File: src/rtl/instr_fetch_stage.sv
// Instruction fetch stage: one outstanding req/gnt/rvalid read, skid-buffered IF/ID register, flush drain.
// Optional FETCH_PERF_EN adds perf_fetch_cnt / perf_stall_cnt counters.
`timescale 1ns/1ps
module instr_fetch_stage #(
  parameter logic [31:0] RESET_PC  = 32'h00000240,
  parameter logic [31:0] NOP_INSTR = 32'h00000013
) (
  input  logic        CLK,
  input  logic        Reset,
  input  logic [31:0] pc_addr,
  output logic        pc_advance,
  input  logic        flush,
  output logic        imem_req,
  output logic [31:0] imem_addr,
  input  logic        imem_gnt,
  input  logic        imem_rvalid,
  input  logic [31:0] imem_rdata,
  output logic        id_valid,
  input  logic        id_ready,
  output logic [31:0] id_instr,
  output logic [31:0] id_pc,
  output logic        fetch_busy,
`ifdef FETCH_PERF_EN
  output logic [31:0] perf_fetch_cnt,
  output logic [31:0] perf_stall_cnt,
`endif
  output logic [2:0]  dbg_state
);

  typedef enum logic [2:0] {S_IDLE, S_REQ, S_WAIT, S_HOLD, S_DRAIN} state_e;

  state_e      state_q, state_d;
  logic [31:0] addr_q, addr_d;
  logic [31:0] skid_q, skid_d;
  logic [31:0] instr_q, instr_d;
  logic [31:0] pc_q, pc_d;
  logic        valid_q, valid_d;
  logic        load;
  logic        out_free;
  logic [31:0] load_word;

  // Decode handshake: a word moves out when id_valid && id_ready in the same cycle;
  // the IF/ID register may be refilled in that same cycle.
  assign out_free  = !valid_q || id_ready;
  assign load_word = (state_q == S_HOLD) ? skid_q : imem_rdata;

  always_comb begin
    state_d = state_q;
    addr_d  = addr_q;
    skid_d  = skid_q;
    load    = 1'b0;
    case (state_q)
      S_IDLE: begin
        state_d = S_REQ;
        addr_d  = pc_addr;
      end
      S_REQ: begin
        if (flush)         state_d = imem_gnt ? S_DRAIN : S_IDLE;
        else if (imem_gnt) state_d = S_WAIT;
      end
      S_WAIT: begin
        if (imem_rvalid) begin
          if (flush) begin
            state_d = S_IDLE;
          end else if (out_free) begin
            load    = 1'b1;
            state_d = S_IDLE;
          end else begin
            skid_d  = imem_rdata;
            state_d = S_HOLD;
          end
        end else if (flush) begin
          state_d = S_DRAIN;
        end
      end
      S_HOLD: begin
        if (flush) begin
          state_d = S_IDLE;
        end else if (id_ready) begin
          load    = 1'b1;
          state_d = S_IDLE;
        end
      end
      S_DRAIN: begin
        // The killed response must still be consumed before a new request goes out.
        if (imem_rvalid) state_d = S_IDLE;
      end
      default: state_d = S_IDLE;
    endcase
  end

  always_comb begin
    valid_d = valid_q;
    instr_d = instr_q;
    pc_d    = pc_q;
    if (flush) begin
      valid_d = 1'b0;
      instr_d = NOP_INSTR;
    end else if (load) begin
      valid_d = 1'b1;
      instr_d = load_word;
      pc_d    = addr_q;
    end else if (valid_q && id_ready) begin
      valid_d = 1'b0;
    end
  end

  always_ff @(posedge CLK or posedge Reset) begin
    if (Reset) begin
      state_q <= S_IDLE;
      addr_q  <= 32'h0;
      skid_q  <= 32'h0;
      valid_q <= 1'b0;
      instr_q <= NOP_INSTR;
      pc_q    <= RESET_PC;
    end else begin
      state_q <= state_d;
      addr_q  <= addr_d;
      skid_q  <= skid_d;
      valid_q <= valid_d;
      instr_q <= instr_d;
      pc_q    <= pc_d;
    end
  end

  assign pc_advance = load;
  assign imem_req   = (state_q == S_REQ);
  assign imem_addr  = addr_q;
  assign id_valid   = valid_q;
  assign id_instr   = instr_q;
  assign id_pc      = pc_q;
  assign fetch_busy = (state_q != S_IDLE);
  assign dbg_state  = state_q;

`ifdef FETCH_PERF_EN
  logic [31:0] fetch_cnt_q, stall_cnt_q;

  always_ff @(posedge CLK or posedge Reset) begin
    if (Reset) begin
      fetch_cnt_q <= 32'h0;
      stall_cnt_q <= 32'h0;
    end else begin
      if (load)                          fetch_cnt_q <= fetch_cnt_q + 32'd1;
      if ((state_q != S_IDLE) && !load)  stall_cnt_q <= stall_cnt_q + 32'd1;
    end
  end

  assign perf_fetch_cnt = fetch_cnt_q;
  assign perf_stall_cnt = stall_cnt_q;
`endif

endmodule
File: config.mk
export PLATFORM = asap7
export DESIGN_NAME = instr_fetch_stage
export DESIGN_NICKNAME = d
export VERILOG_FILES = /design/src/rtl/instr_fetch_stage.sv
export SDC_FILE = /design/constraint.sdc
export NUM_CORES = 1
export LEC_CHECK = 0
export ABC_AREA = 1
export ABC_CLOCK_PERIOD_IN_PS = 564
export BUFFER_PORTS_ARGS = -buffer_cell BUFx2_ASAP7_75t_R
export CORE_MARGIN = 1
export CORE_UTILIZATION = 30
export CORNER = BC
export CTS_BUF_LIST = BUFx8_ASAP7_75t_R
export CTS_CLUSTER_SIZE = 30
export DETAILED_ROUTE_END_ITERATION = 8
export GPL_TIMING_DRIVEN = 0
export PLACE_DENSITY = 0.63
export SETUP_SLACK_MARGIN = 30.0
export SLEW_MARGIN = 20
export SYNTH_ARGS = -nofsm -noshare
export SYNTH_HDL_FRONTEND = slang
export SYNTH_SLANG_ARGS = --single-unit
File: constraint.sdc
# times in ps, capacitances in fF
create_clock -name CLK -period 564 [get_ports CLK]
set_input_delay 112.8 -clock CLK [delete_from_list [all_inputs] [get_ports CLK]]
set_output_delay 112.8 -clock CLK [all_outputs]
set_load 1 [all_outputs]
# Word level (Yosys, flattened, before mapping)
# Index checks and enable logic that the tools add are counted.
dict set report totals {
  regBits 132
  inputBits 70
  out_inout_bits 103
  wordCells 49
}
dict set report op_classes {
  eq_ne 8
  n_mux 23
  bitwise 2
  reduce_logical 10
}
# cell count
set op_table {}
lappend op_table {{$mux W32} 3}
lappend op_table {{$mux W3} 8}
lappend op_table {{$pmux W3 S5} 1}
lappend op_table {{$mux W1} 8}
lappend op_table {{$reduce_and A4 Y1} 2}
lappend op_table {{$eq A3 B2 Y1 const B} 2}
lappend op_table {{$ne A3 B3 Y1 const B} 2}
lappend op_table {{$reduce_bool A3 Y1} 2}
lappend op_table {{$mux W2} 2}
lappend op_table {{$eq A3 B1 Y1 const B} 1}
lappend op_table {{$eq A3 B3 Y1 const B} 1}
lappend op_table {{$logic_not A3 Y1} 1}
lappend op_table {{$ne A3 B2 Y1 const B} 1}
lappend op_table {{$ne A2 B2 Y1 const B} 1}
lappend op_table {{$not A1 Y1} 2}
lappend op_table {{$pmux W1 S2} 1}
lappend op_table {{$reduce_and A2 Y1} 1}
lappend op_table {{$reduce_bool A2 Y1} 1}
lappend op_table {{$logic_and A1 B1 Y1} 1}
lappend op_table {{$logic_not A1 Y1} 1}
lappend op_table {{$logic_or A1 B1 Y1} 1}

# Depth between registers and ports, before layout
# Gate-level depths: netlist of the first run.
dict set report depth {
  word_depth 8
  depth_mapped 9
  ltp_nobuf 7
}

# Least setup slack after synthesis of the first run
# No wires, ideal clock.
dict set report synth_path {
  path_kind {input port to output port}
  from {input flush}
  to {output pc_advance}
  arrival_ps 214.2
  t_required_ps 451.2
  slack_ps 237.0
  path_stages 6
  n_path_buf 3
  cell_sequence {BUFx4f NOR2x1 NAND2x1 AOI21x1 BUFx3 BUFx6f}
}
dict set report synth_between {
  elab_chain_cells 3
  word_cells_on_any_way 4
  cone_classes {mux: 4}
}
# element line_no
set synth_rtl {}
lappend synth_rtl {{start: declaration} 12} ;# input logic flush,
lappend synth_rtl {{$mux W1} 63} ;# if (flush) begin
lappend synth_rtl {{$mux W1} 62} ;# if (imem_rvalid) begin
lappend synth_rtl {{$pmux W1 S2 (*)} 52} ;# case (state_q)
lappend synth_rtl {{end: declaration} 11} ;# output logic pc_advance,
# Every way passes the cells marked *; elsewhere a longest branch is shown, timed or not.

# Final worst setup path of the first run
dict set report layout_path {
  from {register state_q[2] (netlist: dbg_state[2])}
  to {output pc_advance}
}
dict set report layout_between {
  elab_chain_cells 2
  word_cells_on_any_way 3
  cone_classes {eq/ne: 2; mux: 1}
}
# element line_no
set layout_rtl {}
lappend layout_rtl {{start: declaration} 32} ;# state_e state_q, state_d;
lappend layout_rtl {{start signal: assignment} 117} ;# state_q <= state_d;
lappend layout_rtl {{$eq A3 B2 Y1} 52}
lappend layout_rtl {{$pmux W1 S2 (*)} 52}
# Marked as above.

==> results of run 1 <==
-- path summary, 6_finish.rpt --
kind | slack [ps] | cells past startpoint | from | end
worst min register to register | 38 | 1 | id_pc[31] | id_pc[31]
max in group asynchronous | 383 | 4 | Reset | id_instr[0]
min in group asynchronous | 77 | 2 | Reset | id_pc[12]
worst max register to register | 331 | 7 | dbg_state[2] | id_pc[12]
worst min-delay path | 38 | 1 | id_pc[31] | id_pc[31]
worst max-delay path | 184 | 7 | dbg_state[2] | pc_advance
-- state kept, by name, indices dropped and copies added, names as in the netlist --
signal     flops
skid_q        32
id_pc         32
dbg_state      3
id_valid       1
imem_addr     32
id_instr      32
-- final cells by class --
class | count | area (um2) | area share (%)
well taps | 132 | 3.85 | 3.09
repair buffers | 174 | 13.4 | 10.8
multi-input cells | 400 | 38.3 | 30.8
clock buffers | 19 | 3.32 | 2.67
inverters | 108 | 4.87 | 3.91
tie cells | 132 | 5.77 | 4.64
flip-flops and latches | 132 | 50.0 | 40.2
clock inverters | 12 | 0.991 | 0.797
plain buffers | 42 | 3.83 | 3.08
-- layer usage --
metal | vias to the layer above | share of wire (%)
M2 | 3762 | 42
M4 | 75 | 11
M5 | 0 | 3.7
M1 | 2633 | -
M6 | 0 | 0
M7 | - | 0
M3 | 395 | 43
-- metrics by stage --
stage	hold WS (ps)	TNS [ps]	instances	util, %	power, mW
final	38.2	0	1151	39.0	1.45
after global routing	39.2	0	1151	39.0	1.51
after CTS	38.5	0	1151	39.0	1.46
after detailed placement	38.2	0	1120	37.6	1.15
after global placement	37.9	-54.1	1117	37.3	1.14
after floorplan	37.0	0	814	-	0.968
-- power groups by stage --
stage               registers [mW]  clock network (mW)  logic (mW)
floorplan                    0.515                   0       0.453
finish                       0.511               0.313       0.623
global route                 0.516               0.329       0.662
global placement             0.522                   0       0.622
CTS                          0.511               0.318       0.630
detailed placement           0.518                   0       0.628
-- worst register-to-register path, delay by kind of cell, from the launching register on --
kind,cells,stage delay [ps]
AO/OA/AOI/OAI,2,33
flip-flops,1,61
AND/OR/NAND/NOR,2,37
buffers and inverters,3,86
-- cell usage in the layout (no fill, tap or decap) --
cell	count
TIEHIx1	132
AND2x2	1
BUFx12f	1
BUFx6f	5
BUFx8	19
INVx1	103
NAND2x2	3
NOR2x2	1
BUFx2	200
INVx2	4
AOI21x1	6
BUFx4f	4
INVx5	5
OAI21x1	66
BUFx3	3
AO21x1	66
NAND3x1	2
AND3x1	3
DFFASRHQNx1	132
BUFx16f	3
INVx4	2
NAND2x1	137
NOR3x1	6
NOR2x1	79
OR4x1	30
INVx3	6
-- cells by family (layout without fill, tap and decap cells) --
group                  count (synthesis)  count (layout)  share of synthesized area [%]
AOI/OAI and AO/OA                    138             138                           14.6
buffers and inverters                150             355                           8.93
DFF                                  132             132                           51.5
other                                  1             132                         0.0450
and+or+nand+nor                      262             262                           24.9
==> impl_metrics.toml, run 1 <==
[outcome]
status = "finished, final reports clean"

[setup_path]
cp_max_fo = 10
crit_path_top_delay_cell = "DFFASRHQNx1"
required_ps = 451
crit_family = "buffers and inverters"
cp-end-kind = "output pin"
path_cells = "INVx2 > NOR2x2 > NAND2x1 > AOI21x1 > BUFx3 > BUFx6f > BUFx2"
critical_path.max_stage_delay_ps = 61
arrival_ps = 267
start_kind = "flop"
crit_buf_inv = 4
critical_path_class = "reg -> out"

[drt]
first_pass_iters = 4
drtIter0Drc = 113
drc = 0
antenna_left = 0
routed-wl-m4_um = 247
dr_wl_m3_um = 978
num_vias = 6865
wirelength_mm = 2.27
vias_per_cell = 5.96
wl_per_cell_um = 1.97
wl_m2_um = 961

[clock_tree]
cts_root_buf = "BUFx8"
cts_resized = 0
path_clk_slew_ps = 12
cts_hold_buf = 0
cts_tree = "built"
clock_path_buffers = 2
cts_max_level = 4
cts.sinks = 132
post-cts-setup-buffers = 0
numCtsBuffers = 17
clock_latency_ps = 49

[logic_synthesis]
yosysMostFrequentCell = "NAND2x1"
yosysSeqAreaShare_pct = 51.5
synth_top_area_share_pct = 51.5
yosysWarningCount = 1
synth-seq-cells = 132
netlist_area_um2 = 97.1
synth_common_cells = "NAND2x1, DFFASRHQNx1, INVx1, NOR2x1"
yosysTopAreaCell = "DFFASRHQNx1"
syn_area_per_cell_um2 = 0.142
synth_cells = 683
yosys-top-cells-area = "DFFASRHQNx1, NAND2x1, OAI21x1, NOR2x1, AO21x1"
yosysUniqueCellTypes = 23
ys.flop_type = "DFFASRHQNx1"
ys_async_sr_fraction_pct = 100

[cells_and_area]
num_antenna_cells = 0
fillers = 1613
layout-drive-gt1-share_pct = 25.2
nNetsFinal = 1077
final_cell_area_um2 = 124
syn2layout_area_growth_pct = 28.2

[grt]
grt_util_m4_pct = 3.14
m3_usage_pct = 12.6
grt_overflow = 0
grt_pass1_vias = 6547
grt_pass1_wl_mm = 3.58
track_usage_pct = 7.10
grt_use_m2_pct = 17.1
top_usage_layer = "M2"
grt_max_degree = 41

[flow_run]
drv_cap = 0

[floorplan]
io_pins = 173
dieWidth_um = 20.0
row_count = 66
die_h_um = 20.0
start_util_pct = 30.4
core_um2 = 319
die-area_um2 = 400

[timing]
finalCriticalPeriod_ps = 380
slew-limit-headroom_pct = 74.5
fin_skew_ps = 3.59
setup_viol = 0
max_freq_mhz = 2630
drv_slew = 0
fin_crit_sh_pct = 67.3
worst_slack_ps = 184
hold_viol_final = 0
rsz0062_at_grt = "no"
worst_pin_slew_ps = 81.6

[placed_design]
io_buffers = 171
globalplace.congestion = 0.546
pre_cts_slack_ps = 187
dp_hpwl_mm = 1.73
placed_cell_area_um2 = 120

[pwr]
vdd_ir_drop_max_mv = 3.10
p_sw_uw = 580
p_leak_nw = 63.3
power_frac_clock_pct = 21.6
seqPwrFrac_pct = 35.3
p_sw_share_pct = 40.1
intPower_uw = 867
p_comb_share_pct = 43.1
powerDensity_nw_per_um2 = 11600

[hold_path]
hp-class = "reg -> reg"
(Power assumes the default switching activity.)
==> run 2: changes to the inputs <==
Settings changed: ABC_CLOCK_PERIOD_IN_PS 564 to 310, PLACE_DENSITY 0.63 to 0.65.
Clock period 564 ps to 310 ps, I/O delays scaled along.
==> impl_metrics.toml, run 2 (synthesis gave the netlist of run 1 again) <==
[setup_path]
critical_path_class = "reg -> out"
cp-end-kind = "output pin"
r2r_setup_slack_ps = 85
worstReg2RegStart = "dbg_state[2]"
start_kind = "flop"
arrival_ps = 214
required_ps = 248
reg2reg_to = "id_instr[10]"
r2r_cells = 9
cp_max_fo = 9

[clock_tree]
cts_max_level = 4
cts_root_buf = "BUFx8"
cts.sinks = 132
cts_tree = "built"
cts_hold_buf = 0
clock_path_buffers = 2
clock_latency_ps = 50
path_clk_slew_ps = 16
numCtsBuffers = 17

[cells_and_area]
layout_common_cells = "BUFx2, NAND2x1, DFFASRHQNx1, TIEHIx1, INVx1"
syn2layout_area_growth_pct = 30.9
final_common_cell = "BUFx2"
fillers = 1619
layout-drive-gt1-share_pct = 26.7
nNetsFinal = 1094
fin_cells = 1169
num_antenna_cells = 0

[floorplan]
start_util_pct = 30.4
die_h_um = 20.0
core_um2 = 319
row_count = 66
dieWidth_um = 20.0
die-area_um2 = 400
io_pins = 173

[grt]
grt_max_degree = 61
grt_pass1_vias = 6524
track_usage_pct = 7.17
grt_overflow = 0
grt_pass1_wl_mm = 3.59

[timing]
fin_skew_ps = 4.38
fin_crit_sh_pct = 89.2
setup_viol = 0
finalCriticalPeriod_ps = 276
slew-limit-headroom_pct = 72.7
hold_viol_final = 0
setup_tns_ps = 0
rsz0062_at_grt = "yes"
max_freq_mhz = 3620
drv_slew = 0
worst_pin_slew_ps = 87.2

[drt]
first_pass_iters = 3
wl_per_cell_um = 1.99
wl_m2_um = 954
vias_per_cell = 6.02
drc = 0
routed-wl-m4_um = 248
wirelength_mm = 2.33
antenna_left = 0
num_vias = 7043
dr_wl_m3_mm = 1.03
drtIter0Drc = 131

[pwr]
vdd_ir_drop_max_mv = 5.16
powerDensity_nw_per_um2 = 21300
p_leak_nw = 65.5

[placed_design]
io_buffers = 171
place_inst = 1119
globalplace.congestion = 0.553
dp_hpwl_mm = 1.73

[flow_run]
drv_cap = 0

[outcome]
status = "finished, final reports clean"

[hold_path]
hp-class = "in -> async"
-- run 2: changes by cell type in the layout (fill, tap and decap cells not counted), moves of 3 or more --
cell,change
BUFx3,+17
CKINVDCx5p33,+3
INVx3,-3
INVx4,+4
-- run 2: how the worst max path moves through the flow --
stage	from	endpoint	slack, ps	cells past startpoint
2_1_floorplan	Reset	id_instr[0]	71	1
3_3_place_gp	Reset	id_instr[1]	4	2
3_5_place_dp	id_ready	pc_advance	31	8
4_1_cts	dbg_state[0]	pc_advance	31	7
5_1_grt	dbg_state[0]	pc_advance	25	7
6_report	dbg_state[0]	pc_advance	34	7
-- run 2: what timing repair did --
item                                    CTS  global route
setup buffers                             9             9
resized for setup                         6             5
pin swaps                                 2             3
endpoints found under the setup margin    2             2
-- run 2: layout make-up --
| class | instances | area [um2] | area share [%] |
|---|---|---|---|
| clock buffers | 17 | 2.97 | 2.34 |
| well taps | 132 | 3.85 | 3.03 |
| tie cells | 132 | 5.77 | 4.54 |
| repair buffers | 191 | 14.8 | 11.6 |
| clock inverters | 15 | 2.30 | 1.81 |
| plain buffers | 42 | 4.08 | 3.21 |
| inverters | 108 | 4.88 | 3.84 |
| flip-flops and latches | 132 | 50.0 | 39.4 |
| multi-input cells | 400 | 38.5 | 30.3 |
-- run 2: stage by stage --
| step | hold WS, ps | cell area [um2] | utilization (%) | power (mW) | worst slack, ps |
|---|---|---|---|---|---|
| floorplan | 37.0 | 103 | - | 1.76 | 71.4 |
| global placement | 37.7 | 119 | 37.3 | 2.08 | 4.21 |
| detailed placement | 38.2 | 120 | 37.5 | 2.08 | 30.9 |
| CTS | 21.3 | 126 | 39.5 | 2.71 | 31.2 |
| global route | 19.8 | 127 | 39.8 | 2.81 | 25.5 |
| finish | 20.8 | 127 | 39.8 | 2.71 | 33.6 |
-- run 2: where the power goes --
group / switching, mW / internal (mW)
Clock: 0.306 / 0.282
Combinational: 0.675 / 0.516
Sequential: 0.125 / 0.801
Total: 1.11 / 1.60
-- run 2: layer usage --
metal / track usage, % / vias up / part of all wire (%)
M3: 12.9 / 410 / 44
M7: 0 / - / 0
M6: 0 / 0 / 0
M2: 17.0 / 3883 / 41
M4: 3.03 / 82 / 11
M1: - / 2668 / -
M5: 2.53 / 0 / 4.2
-- run 2: worst max-delay path: stages, from the launching register on --
cell	delay, ps
DFFASRHQNx1	56
NAND2x2	15
NOR2x1	14
NAND2x1	17
AOI21x1	15
BUFx6f	17
BUFx12f	14
BUFx6f	13
